`config.mk`:
```
export PLATFORM = ihp-sg13g2
export DESIGN_NAME = program_loader
export DESIGN_NICKNAME = d
export VERILOG_FILES = /design/src/rtl/program_loader.sv
export SDC_FILE = /design/constraint.sdc
export NUM_CORES = 1
export LEC_CHECK = 0
export BUFFER_PORTS_ARGS = -buffer_cell sg13g2_buf_2
export CAP_MARGIN = 25
export CORE_MARGIN = 35
export CORE_UTILIZATION = 40
export DETAILED_ROUTE_END_ITERATION = 8
export SLEW_MARGIN = 20
export SYNTH_ARGS = -nofsm -noshare
export SYNTH_HDL_FRONTEND = slang
export SYNTH_SLANG_ARGS = --single-unit
```
`constraint.sdc`:
```
create_clock -name clk -period 1.8 [get_ports clk]
set_input_delay 0.36 -clock clk [delete_from_list [all_inputs] [get_ports clk]]
set_output_delay 0.36 -clock clk [all_outputs]
set_load 0.05 [all_outputs]
```
`src/rtl/program_loader.sv`:
```
// Boot loader: turns a length-prefixed UART byte stream into 32-bit instruction
// BRAM writes and holds the core in reset until the whole image has landed.
module program_loader #(
  parameter logic [31:0] BASE_ADDR      = 32'h0000_0000,
  parameter int unsigned MAX_WORDS      = 4096,
  parameter int unsigned TIMEOUT_CYCLES = 1_000_000
) (
  input  logic        clk,
  input  logic        rstn,
  input  logic [7:0]  rx_data,
  input  logic        rx_valid,
  output logic [31:0] instr_addr,
  output logic [31:0] instr_din,
  output logic [3:0]  instr_we,
  output logic        core_rstn,
  output logic        load_done,
  output logic        load_error,
  output logic [31:0] words_loaded
);

  typedef enum logic [1:0] {S_LEN, S_DATA, S_DONE, S_ERR} state_t;

  localparam logic [31:0] MAX_LIM = 32'(MAX_WORDS);
  localparam logic [31:0] TO_LIM  = 32'(TIMEOUT_CYCLES);

  state_t      r_state;
  logic [1:0]  r_idx;
  logic [31:0] r_len;
  logic [23:0] r_asm;
  logic [31:0] r_tcnt;
  logic        r_started;
  logic [31:0] r_addr;
  logic [31:0] r_din;
  logic [3:0]  r_we;
  logic        r_core_rstn;
  logic        r_done;
  logic        r_err;
  logic [31:0] r_words;

  logic [31:0] w_hdr;
  logic [31:0] w_word;
  logic        w_timeout;

  // First byte received ends up in the most significant lane.
  assign w_hdr     = {r_len[23:0], rx_data};
  assign w_word    = {r_asm, rx_data};
  assign w_timeout = r_started && (r_tcnt == TO_LIM);

  always_ff @(posedge clk) begin
    if (!rstn) begin
      r_state     <= S_LEN;
      r_idx       <= 2'd0;
      r_len       <= 32'd0;
      r_asm       <= 24'd0;
      r_tcnt      <= 32'd0;
      r_started   <= 1'b0;
      r_addr      <= BASE_ADDR;
      r_din       <= 32'd0;
      r_we        <= 4'b0000;
      r_core_rstn <= 1'b0;
      r_done      <= 1'b0;
      r_err       <= 1'b0;
      r_words     <= 32'd0;
    end else begin
      r_we <= 4'b0000;
      case (r_state)
        S_LEN, S_DATA: begin
          if (w_timeout) begin
            r_state     <= S_ERR;
            r_err       <= 1'b1;
            r_core_rstn <= 1'b0;
          end else if (rx_valid) begin
            r_tcnt    <= 32'd0;
            r_started <= 1'b1;
            r_idx     <= r_idx + 2'd1;
            if (r_state == S_LEN) begin
              r_len <= w_hdr;
              if (r_idx == 2'd3) begin
                if (w_hdr == 32'd0) begin
                  r_state     <= S_DONE;
                  r_done      <= 1'b1;
                  r_core_rstn <= 1'b1;
                end else if (w_hdr > MAX_LIM) begin
                  r_state <= S_ERR;
                  r_err   <= 1'b1;
                end else begin
                  r_state <= S_DATA;
                end
              end
            end else begin
              r_asm <= w_word[23:0];
              // Word complete: the write pulse is registered on this same edge.
              if (r_idx == 2'd3) begin
                r_we    <= 4'b1111;
                r_din   <= w_word;
                r_addr  <= BASE_ADDR + {r_words[29:0], 2'b00};
                r_words <= r_words + 32'd1;
                if (r_words + 32'd1 == r_len)
                  r_state <= S_DONE;
              end
            end
          end else if (r_started) begin
            r_tcnt <= r_tcnt + 32'd1;
          end
        end
        S_DONE: begin
          r_done      <= 1'b1;
          r_core_rstn <= 1'b1;
        end
        S_ERR: begin
          r_err       <= 1'b1;
          r_core_rstn <= 1'b0;
        end
        default: r_state <= S_ERR;
      endcase
    end
  end

  assign instr_addr   = r_addr;
  assign instr_din    = r_din;
  assign instr_we     = r_we;
  assign core_rstn    = r_core_rstn;
  assign load_done    = r_done;
  assign load_error   = r_err;
  assign words_loaded = r_words;

endmodule

```
==> results summary, run 1 <==
The endpoint class of the critical path is a flip-flop. The share of the synthesized area in the top cell type is 0.503. The required time of the worst setup path came out at around 2 ns. The number of pins exceeding their max-slew limit in the final report came to 0. The register bit total from synthesis came out at about 190. The starting DRC count in detailed routing is 340. The maximum clock skew at final layout came out at 0.00512 ns. In the post-synthesis netlist, the biggest area contributors are dfrbpq_1, nand2_1, a21oi_1. The setup slack of the most critical reg-to-reg path is -0.07 ns. The gate count after technology mapping is 1,110. The hold violation count in the final report was 0. The area growth from synthesis to layout is 21.4%. The via count of the first global-routing pass is 8,407.

The slew at the pin closest to its max-slew limit came out at 0.331 ns. For this block, wires on Metal2 add up to 20,000 um. The data arrival time of the critical path is 2.11 ns.

The Metal3 wire length came out at 17,200 um. Setup repair after global routing could not meet its margin everywhere. For this run, the number of Yosys warnings is 1.

After detailed routing, the total wire length is 38,000 um. The power density over the cells came out at 446 mW/mm2. The number of placement rows came out at between 50 and 60. The number of antenna violations at the first check in global routing is 0. At the later pin of the worst-skew pair, clock insertion delay measures 0.38 ns. The detailed-router iteration count before antenna repair is 5. The clock-pin slew on the worst setup and hold paths came out at 0.03 ns. The number of buffers added by the clock tree synthesis step is 49. The total via count after detailed routing came out at 8,123. Detailed placement ended at an HPWL of between 30,000 and 40,000 um. The clock sink count came out at 191. Hold timing on the final database bottoms out at a slack of 0.199 ns.

The number of library cell types mapped by synthesis is 37. In the global route stage, overall resource usage came out at 0.0611. The CTS H-tree depth is 5. The checks that failed: fanout limit, setup timing.

Fill cells in the final layout number 2,654. In this run the worst path has a maximum fanout of 4. The flow ran to the end, but the final reports show violations. The post-synthesis instance area came out at 0.0186 mm2. The maximum buffer depth of the clock tree is 3. The post-synthesis sequential area ratio came out at 0.503. Setup slack on the critical path of the routed design comes to -0.0712 ns.

The detailed-route DRC error count is 0. The x dimension of the die is 286 um. The cell area after placement is 0.0208 mm2.

The clock tree from TritonCTS is built. The post-cts hold buffer count came out at 0. The max-cap check violation count is 0. The height of the die came out at approximately 290 um. The number of max-fanout violations in the final report is 1.

The die area came out at 0.0816 mm2. After synthesis, the mean cell area works out to around 17 um2. The static leakage came out at 1550 nW.

Entering global routing, the biggest net connects 17 pins. The first global-routing pass estimated 58,000 um of wire. The number of I/O pins is 114.

Static timing analysis puts the maximum clock frequency at 534 MHz. STA classifies the critical path startpoint as a flip-flop. On the worst path, the slowest cell contributes a delay of 0.25 ns. The cell type contributing the most total cell area after synthesis is dfrbpq_1. Across the VDD grid, the largest voltage drop is ~20,000 uV.

After detailed routing, the Metal4 layer carries between 700 and 800 um of wire. For the final routed database, the setup TNS stands at -0.122 ns. The largest individual stage delay along the critical path comes from the cell nor4_2.

In this run the clock root is driven by a buf_8. Among cell families on the critical path, the largest total delay comes from simple AND/OR/NAND/NOR gates. Input and output buffers added on the ports amount to approximately 110. The minimum period implied by the final worst setup slack came out at 1.87 ns. The sum of overflow across all layers after global routing is 0.

The initial cell density of the core came out at 0.408. Using the TritonRoute via totals, the vias-per-cell ratio works out to 5.43. The fraction of layout cells with a size suffix above 1 came out at 0.150. The remaining max-slew budget at the tightest pin is 0.868. Summing all non-filler instances in the final layout gives an area of around 0.023 mm2. The core outline area came out at 0.0456 mm2.

The detail route stage leaves a number of antenna-violating nets equal to 0. Across the placement rows, the number of tap cells is 0. The class of the tightest hold or removal check is input pin to flip-flop. The repair_antennas step left the layout with diodes totalling 0. Measured on the finished design, the core utilization comes to 0.495. The share of the clock period used by the worst path is 1.04. The net count of the finished layout is between 1,500 and 2,000. The signal on the critical path passes through nand4_1 -> nor4_2 -> nand2_1 -> or4_1 -> a221oi_1 -> nand4_1 -> nor4_2 -> a21oi_1. The routed length per instance came out at between 20 and 30 um. The startpoint-to-endpoint class of the critical path is flip-flop to flip-flop. The count of final setup violators is 2. The routability-driven placement congestion ratio is between 0.5 and 0.6.

The combined buffer and inverter count along the critical path is 0.
-- final cells by class --
cell class | count | area, um2 | area share
multi-input combinational | 785 | 7940 | 0.352
tie | 193 | 1400 | 0.0620
inverter | 20 | 109 | 0.00482
clock buffer | 49 | 1500 | 0.0666
clock inverter | 1 | 5.44 | 0.000241
sequential | 191 | 9360 | 0.415
timing repair buffer | 257 | 2260 | 0.100
-- what timing repair did --
item / in CTS / in global routing
gates resized for setup: 10 / 9
pin swaps: 13 / 13
setup endpoints to repair: 10 / 69
setup buffers: 9 / 12
-- per-stage QoR --
stage          setup slack [ns]  total power [mW]  std cells
2_1_floorplan            0.0434              6.08       1301
3_3_place_gp             -0.164              6.15       1424
3_5_place_dp             -0.175              6.16       1426
4_1_cts                 -0.0237              10.1       1485
5_1_grt                  -0.167              10.3       1496
6_report                -0.0712              10.1       1496
-- sequential cells by signal (all words and copies together) (netlist names) --
signal / cells
r_tcnt: 32
load_error: 1
r_len: 32
r_idx: 2
instr_din: 32
instr_addr: 30
load_done: 1
core_rstn: 1
r_state: 2
r_asm: 24
r_started: 1
instr_we: 1
words_loaded: 32
-- layer usage --
layer	GRT usage	up-vias	share of wire
Metal4	0	2	0.020
Metal1	-	4414	-
Metal2	0.149	3576	0.53
Metal5	0	-	0.00013
Metal3	0.100	131	0.45
-- logic make-up (layout without fill, tap and decap cells) --
kind of cell / Yosys count / in the layout / share of synthesized area
flops: 191 / 191 / 0.503
mux: 43 / 43 / 0.0419
compound gates: 132 / 132 / 0.0675
other cells: 2 / 193 / 0.000780
buf+inv: 132 / 327 / 0.0726
xor+xnor: 94 / 94 / 0.0733
simple gates: 516 / 516 / 0.241
-- synthesized netlist by cell type (all sizes together) --
cell and number:
tielo 1, inv 20, dfrbpq 191, a22oi 5, nand3b 3, a221oi 7, nor2b 10, mux2 43
nand4 25, and3 5, nor4 24, nor3 22, o21ai 18, or4 5, nand2b 10, and2 55
nand3 52, a21o 3, xor2 44, buf 112, tiehi 1, nor2 99, and4 9, or2 6
nand2 190, a21oi 99, or3 1, xnor2 50
-- layout by cell type, fill, tap and decap left out, drive strengths merged, types with 10 or more instances in the layout --
| master | netlist | layout |
|---|---|---|
| a21oi | 99 | 99 |
| and2 | 55 | 55 |
| buf | 112 | 306 |
| dfrbpq | 191 | 191 |
| inv | 20 | 21 |
| mux2 | 43 | 43 |
| nand2 | 190 | 190 |
| nand2b | 10 | 10 |
| nand3 | 52 | 52 |
| nand4 | 25 | 25 |
| nor2 | 99 | 99 |
| nor2b | 10 | 10 |
| nor3 | 22 | 22 |
| nor4 | 24 | 24 |
| o21ai | 18 | 18 |
| tiehi | 1 | 191 |
| xnor2 | 50 | 50 |
| xor2 | 44 | 44 |
-- worst reg2reg max path, delay by kind of cell (launching register included) --
kind	cells	stage delay [ns]
compound gates	2	0.34
simple gates	6	1.19
flops	1	0.22
-- power by group --
group	internal, mW	switching [mW]
sequential	5.79	0.0286
combinational	0.112	0.190
clock	2.64	1.32
total	8.54	1.54
-- path summary, 6_finish.rpt --
| kind | start | endpoint | cells after the start |
|---|---|---|---|
| min | rx_data[3] | instr_din[3] | 3 |
| max reg2reg | words_loaded[12] | r_state[0] | 8 |
| min reg2reg | r_asm[21] | instr_din[29] | 2 |
| max | words_loaded[12] | r_state[0] | 8 |
(Power assumes the default switching activity.)
==> run 2, diff against run 1 <==
--- a/config.mk
+++ b/config.mk
@@ -10,6 +10,7 @@
 export CORE_MARGIN = 35
 export CORE_UTILIZATION = 40
 export DETAILED_ROUTE_END_ITERATION = 8
+export SETUP_SLACK_MARGIN = 0.2
 export SLEW_MARGIN = 20
 export SYNTH_ARGS = -nofsm -noshare
 export SYNTH_HDL_FRONTEND = slang
==> run 2 against run 1 <==
  * The flow finishes with violations (fanout limit)
  * Combinational power increased by 13%
  * Non-clock buffer count grew 48
  * Critical path depth rose by 1
  * Routed wire length up 6.5%
  * Via count increased by 4.3%
  * Hold slack better by 0.018 ns
  * First-iteration DRC count is 16% higher
  * Highest routed layer is now Metal4
==> results summary, run 2 (synthesis gave the netlist of run 1 again) <==
The run finished, with violations left. The final reports fail on fanout limit. The overall power after layout came out at 10.2 mW (+1.1%). The number of antenna diodes came out at 0 (unchanged). The routability-driven placement congestion ratio came to 0.513 (-0.66%). The number of max-fanout violations in the final report is 1 (unchanged).

The detailed-router iteration count before antenna repair is 5 (unchanged). The vias per cell came out at 5.47 (+0.70%). The number of nets in the layout came out at 1,556 (+3.2%). The sum of overflow across all layers after global routing is 0 (unchanged). The maximum clock skew at final layout is 0.0148 ns (+0.00967 ns). The maximum buffer depth of the clock tree came out at 3 (unchanged).

The logic gate share of total power is 0.033 (+0.003). The number of port buffers was 111 (unchanged). Walking the worst path, the cells encountered are buf_1 -> and3_2 -> and3_1 -> xor2_1 -> a22oi_1 -> a221oi_1 -> nand3_1 -> or4_1 -> a21oi_1. The clock tree from TritonCTS is built.

The max-cap check violation count is 0 (unchanged). The power share of the sequential group came to 0.571 (-0.006). Setup repair after global routing could not meet its margin everywhere. The height of the die is 286 um (unchanged). The fraction of the core area covered by cells at the end of the flow is 0.533 (+0.0383). The number of antenna-violating nets in the routed design was 0 (unchanged). The die area came out at 0.0816 mm2 (unchanged). The clock-pin slew on the worst setup and hold paths came out at 0.03 ns (about the same). The via count of the first global-routing pass is 8,631 (+2.7%).

The core outline area came out at 0.0456 mm2 (unchanged). The net switching component of the power came out at 1.59 mW (+3.5%). The required time of the worst setup path came out at 2.05 ns (about the same).

The power density over the cells came out at 419 mW/mm2 (-6.2%). The data arrival time of the critical path is 2.01 ns (-0.10 ns). The remaining max-slew budget at the tightest pin is 0.858 (-0.00981). The switching share of total power is 0.156 (+0.00359). The hold violation count in the final report came out at 0 (unchanged). The class of the tightest hold or removal check is input pin to flip-flop. The first-pass GRT wire length was 59,600 um (+2.8%). The library cell used most frequently in the layout, excluding fill and tap cells, is tiehi. STA classifies the critical path endpoint as a flip-flop. The count of inserted tapcells came out at 0 (unchanged).

The number of buffers added by the clock tree synthesis step is 49 (unchanged). The design internal power came out at 8.60 mW (+0.67%). The later-pin clock latency in the skew report came out at 0.38 ns (about the same). The kind of start point of the critical path is a flip-flop.

The CTS H-tree depth is 5 (unchanged). The pin count of the biggest net entering global routing is 17 (unchanged). The count of final setup violators came out at 0 (-2). The number of antenna violations at the first check in global routing came out at 0 (unchanged). The total routed wirelength is 40,500 um (+6.5%). The setup slack of the most critical reg-to-reg path came to 0.05 ns (+0.12 ns). The total via count after detailed routing came out at 8,470 (+4.3%).

The static leakage is 1480 nW (-4.6%). The initial cell density of the core is 0.408 (unchanged). The peak supply drop is 15,000 uV (-24%). The clock power share came out at 0.396 (+0.003).

The worst setup path is of the flip-flop to flip-flop kind. The detailed-route DRC error count came to 0 (unchanged). The total negative slack is 0 ns (+0.122 ns). The routed length per instance is 26.1 um (+2.8%). The clock sink count came out at 191 (unchanged). The sum of net half-perimeters after detailed placement is 30,500 um (+1.4%). The number of I/O pins is 114 (unchanged). The hold path depth was 3 (unchanged). On the critical path, the stage with the largest delay is an instance of or4_1. The post-cts hold buffer count came out at 0 (unchanged). The all-layer global routing usage came to 0.0630 (+0.00182). The slew at the pin closest to its max-slew limit is 0.355 ns (+0.0246 ns).

The number of pins exceeding their max-slew limit in the final report is 0 (unchanged). The achievable frequency came out at 570 MHz (+6.7%). The minimum period implied by the final worst setup slack is 1.75 ns (-0.118 ns). The starting DRC count in detailed routing came out at 395 (+16%). The fraction of layout cells with a size suffix above 1 came out at 0.274 (+0.124). The worst reg2reg path depth is 9 (+1). The number of placement rows was 56 (unchanged). CTS placed an instance of buf_8 at the clock tree root. The share of the clock period used by the worst path is 0.974 (-0.0654).

The top cell types in the final layout, fill and taps aside, are tiehi, dfrbpq_1, buf_2. The x dimension of the die came out at 286 um (unchanged). The delay of the slowest cell on the worst path is 0.23 ns (-0.02 ns). The maximum fanout count along the critical path was 5 (+1).

The area growth from synthesis to layout came out at 30.8%.
## run 2: changes by cell type in the layout (fill, tap and decap cells not counted), sizes merged
cell / before / now
buf: 306 / 359
## run 2: worst paths after layout
kind	to	start
setup / recovery	r_state[1]	words_loaded[1]
hold / removal	instr_din[0]	rx_data[0]
setup reg to reg	r_state[1]	words_loaded[1]
hold reg to reg	instr_din[0]	instr_din[0]
## run 2: stage by stage
step / setup slack (ns) / instances / hold slack [ns] / instance area, um2
global placement: 0.00948 / 1433 / 0.283 / 20900
global route: -0.0533 / 1549 / 0.183 / 24300
finish: 0.0466 / 1549 / 0.218 / 24300
floorplan: 0.184 / 1301 / 0.273 / 20100
CTS: 0.110 / 1516 / 0.194 / 22900
detailed placement: 0.0199 / 1433 / 0.288 / 20900
## run 2: final cells by class
| cell class | instances | area [um2] |
|---|---|---|
| fill | 2559 | 21300 |
| multi-input combinational | 785 | 8470 |
| sequential | 191 | 9430 |
| tie | 193 | 1400 |
| inverter | 20 | 111 |
| clock inverter | 1 | 5.44 |
| timing repair buffer | 305 | 3380 |
| clock buffer | 54 | 1540 |
## run 2: critical path: cells and delay by family (launching register included)
family	cells	cell delay, ns
and+or+nand+nor	4	0.80
AOI/OAI and AO/OA	3	0.37
DFF	1	0.21
buffers and inverters	1	0.13
xor gates and xnor gates	1	0.13
## run 2: power by group through the flow
stage               Clock [mW]  Sequential [mW]  Combinational [mW]
finish                    4.03             5.82               0.340
global route              4.26             5.82               0.377
CTS                       4.09             5.82               0.313
detailed placement           0             5.87               0.296
global placement             0             5.87               0.293
floorplan                    0             5.85               0.230
## run 2: per-layer routing
layer   up-vias  wire, um  track usage  part of all wire
Metal1     4506         -            -                 -
Metal4        0       727            0             0.018
Metal2     3835     21300        0.151              0.53
Metal3      129     18500        0.105              0.46
Metal5        -         0            0                 0
## run 2: what timing repair did
| item | in CTS | in global routing |
|---|---|---|
| pin swaps | 23 | 70 |
| setup endpoints to repair | 156 | 156 |
| resized for setup | 34 | 210 |
| setup buffers | 28 | 33 |
==> run 3, diff against run 2 <==
--- a/config.mk
+++ b/config.mk
@@ -7,8 +7,10 @@
 export LEC_CHECK = 0
 export BUFFER_PORTS_ARGS = -buffer_cell sg13g2_buf_2
 export CAP_MARGIN = 25
+export CORE_ASPECT_RATIO = 0.8
 export CORE_MARGIN = 35
 export CORE_UTILIZATION = 40
+export CTS_BUF_LIST = sg13g2_buf_8
 export DETAILED_ROUTE_END_ITERATION = 8
 export SETUP_SLACK_MARGIN = 0.2
 export SLEW_MARGIN = 20
==> run 3 against run 2 <==
  * Clock power fell by 20%
  * Fmax is 1.9% higher
  * The flow still finishes with violations (fanout limit)
  * Register-to-register slack better by 0.03 ns
  * Critical path depth increased by 2
  * Global-route usage shrank 0.23 points
  * Hold slack gained 0.045 ns
  * First-iteration DRC count down 24%
  * Die area up 0.23%
  * Cell count shrank 0.97%
  * Utilization is 2.2 points lower
  * Final area is 4.3% lower
  * Via count fell by 2.5%
==> results summary, run 3 (synthesis gave the netlist of run 1 again) <==
The initial cell density of the core is 0.409 (+0.000715). The static leakage is 1510 nW (+2.1%). The number of fill cells in the layout is 2,627 (+2.7%). The max-cap check violation count was 0 (unchanged).

The global routing stage identified its most utilized layer as Metal2. The slew at the pin closest to its max-slew limit is 0.302 ns (-0.0536 ns). The share of the clock period used by the worst path is 0.956 (-0.0180). Setup repair after global routing could not meet its margin everywhere. The post-cts hold buffer count came out at 0 (unchanged). The overall power after layout came to 9.35 mW (-8.2%). The routability-driven placement congestion ratio came out at 0.537 (+4.8%). The minimum period implied by the final worst setup slack is 1.72 ns (-0.0325 ns). The achievable frequency is 581 MHz (+1.9%). The height of the die is 263 um (-8.0%). The hold violation count in the final report is 0 (unchanged). The all-layer global routing usage came out at 0.0607 (-0.00225). The number of I/O pins is 114 (unchanged).

The Metal2 layer usage reported by global route came out at 0.139 (-0.0113). The later-pin clock latency in the skew report is 0.31 ns (-0.07 ns). The cell area after placement came out at 0.0211 mm2 (+0.75%). The global-route Metal3 utilization is 0.106 (+0.000948). The area growth from synthesis to layout is 25.2%. The sum of net half-perimeters after detailed placement came out at 30,300 um (-0.83%). The slowest stage of the critical path is the dfrbpq_2 cell. The global-route Metal4 utilization came out at 0 (unchanged). The setup slack at placement is 0.0149 ns (-0.00508 ns). The CTS H-tree depth came out at 5 (unchanged). The remaining max-slew budget at the tightest pin is 0.880 (+0.0214). The number of placement rows came out at 50 (-11%). The number of antenna-violating nets in the routed design is 0 (unchanged). The final setup slack of the worst path is 0.0790 ns (+0.0325 ns). The core outline area came out at 0.0455 mm2 (-0.18%). The tightest min-delay check is of the input pin to flip-flop type. The kind of start point of the critical path is a flip-flop. The clock-pin slew on the worst setup and hold paths is 0.03 ns (about the same).

The first-pass GRT wire length is 58,700 um (-1.6%). The number of antenna diodes is 0 (unchanged). TritonCTS built the clock tree. The number of nets in the layout was 1,542 (-0.90%).

The count of inserted tapcells is 0 (unchanged). Walking the worst path, the cells encountered are buf_4 -> nand3_1 -> buf_1 -> nor2_1 -> nand2_2 -> xor2_1 -> o21ai_1 -> nand4_1 -> nor4_2 -> buf_2 -> a21oi_2. The detailed-route DRC error count is 0 (unchanged). The worst setup path is of the flip-flop to flip-flop kind. The total non-filler cell area in the finished layout came out at 0.0233 mm2 (-4.3%). The power density over the cells is 401 mW/mm2 (-4.2%). The vias per cell was 5.39 (-1.5%). The tree is rooted in a buf_8. The library cell used most frequently in the layout, excluding fill and tap cells, is tiehi. The via count of the first global-routing pass is 8,619 (-0.14%). The maximum fanout count along the critical path is 8 (+3). The run finished, with violations left.

The number of antenna violations at the first check in global routing was 0 (unchanged). The die area came out at 0.0818 mm2 (+0.23%). The number of pins exceeding their max-slew limit in the final report is 0 (unchanged). The worst setup path is captured at a flip-flop. The fraction of layout cells with a size suffix above 1 came out at 0.211 (-0.0632).

The number of port buffers is 111 (unchanged). Leaving out fill and tap cells, the most frequent cells in the layout are tiehi, nand2_1, dfrbpq_1. The total via count after detailed routing was 8,261 (-2.5%). The delay of the slowest cell on the worst path is 0.19 ns (-0.04 ns). The sum of overflow across all layers after global routing came out at 0 (unchanged). The peak supply drop is 8160 uV (-46%). The x dimension of the die was 311 um (+8.9%). The maximum buffer depth of the clock tree is 3 (unchanged). The count of final setup violators is 0 (unchanged). The final reports fail on fanout limit. The total negative slack is 0 ns (unchanged). The clock sink count came out at 191 (unchanged). The routed length per instance came to 25.1 um (-3.9%).

The combined buffer and inverter count along the critical path is 3 (+2). The total routed wirelength was 38,500 um (-4.8%). The number of max-fanout violations in the final report is 1 (unchanged). The number of buffers added by the clock tree synthesis step was 49 (unchanged).

The maximum clock skew at final layout is 0.0102 ns (-0.00464 ns). The required time of the worst setup path is 1.99 ns (-0.06 ns). The starting DRC count in detailed routing came out at 302 (-24%).

On the critical path the largest part of the delay comes from simple AND/OR/NAND/NOR gates. The data arrival time of the critical path came out at 1.91 ns (-0.10 ns). The detailed-router iteration count before antenna repair is 4 (-1). The pin count of the biggest net entering global routing came out at 17 (unchanged).
## run 3: cell types whose count changed in the layout (fill, tap and decap cells not counted), moves of 7 or more
cell | before | now
nand2_2 | 72 | 20
a21oi_1 | 62 | 86
nand2_1 | 118 | 170
dfrbpq_1 | 151 | 158
buf_8 | 57 | 69
a21oi_2 | 37 | 13
dfrbpq_2 | 40 | 33
buf_16 | 28 | 8
## run 3: path summary, 6_finish.rpt
| check | to | from | cells past startpoint | slack, ns |
|---|---|---|---|---|
| worst max-delay path | r_state[0] | words_loaded[1] | 11 | 0.08 |
| worst min-delay path | instr_din[7] | rx_data[7] | 3 | 0.26 |
| worst max register to register | r_state[0] | words_loaded[1] | 11 | 0.08 |
| worst min register to register | load_error | load_error | 2 | 0.29 |
## run 3: metrics by stage
stage	utilization	std cells	hold WS [ns]
after detailed placement	0.463	1446	0.286
final	0.512	1534	0.263
after floorplan	-	1301	0.273
after CTS	0.493	1508	0.233
after global placement	0.463	1446	0.278
after global routing	0.512	1534	0.236
## run 3: per-layer routing
metal | up-vias | routed length, um
Metal2 | 3662 | 19500
Metal4 | 0 | 690
Metal5 | - | 0
Metal1 | 4491 | -
Metal3 | 108 | 18400
## run 3: area by class of cell
cell class / count / area (um2) / area share
inverter: 20 / 109 / 0.00467
clock inverter: 5 / 27.2 / 0.00117
multi-input combinational: 785 / 8140 / 0.349
sequential: 191 / 9420 / 0.404
tie: 193 / 1400 / 0.0601
clock buffer: 49 / 1160 / 0.0496
timing repair buffer: 291 / 3050 / 0.131
## run 3: where the power goes
part,switching [mW],internal [mW]
logic,0.190,0.125
registers,0.0292,5.79
clock network,1.21,2.00
total,1.43,7.92
## run 3: timing repair
action,CTS,global route
gates resized for setup,24,100
pin swaps,12,36
setup buffers,8,26
setup endpoints to repair,133,160
## run 3: tightest hold or removal path, stage by stage
cell	delay, ns
buf_2	0.08
nand2_1	0.04
a21oi_1	0.05
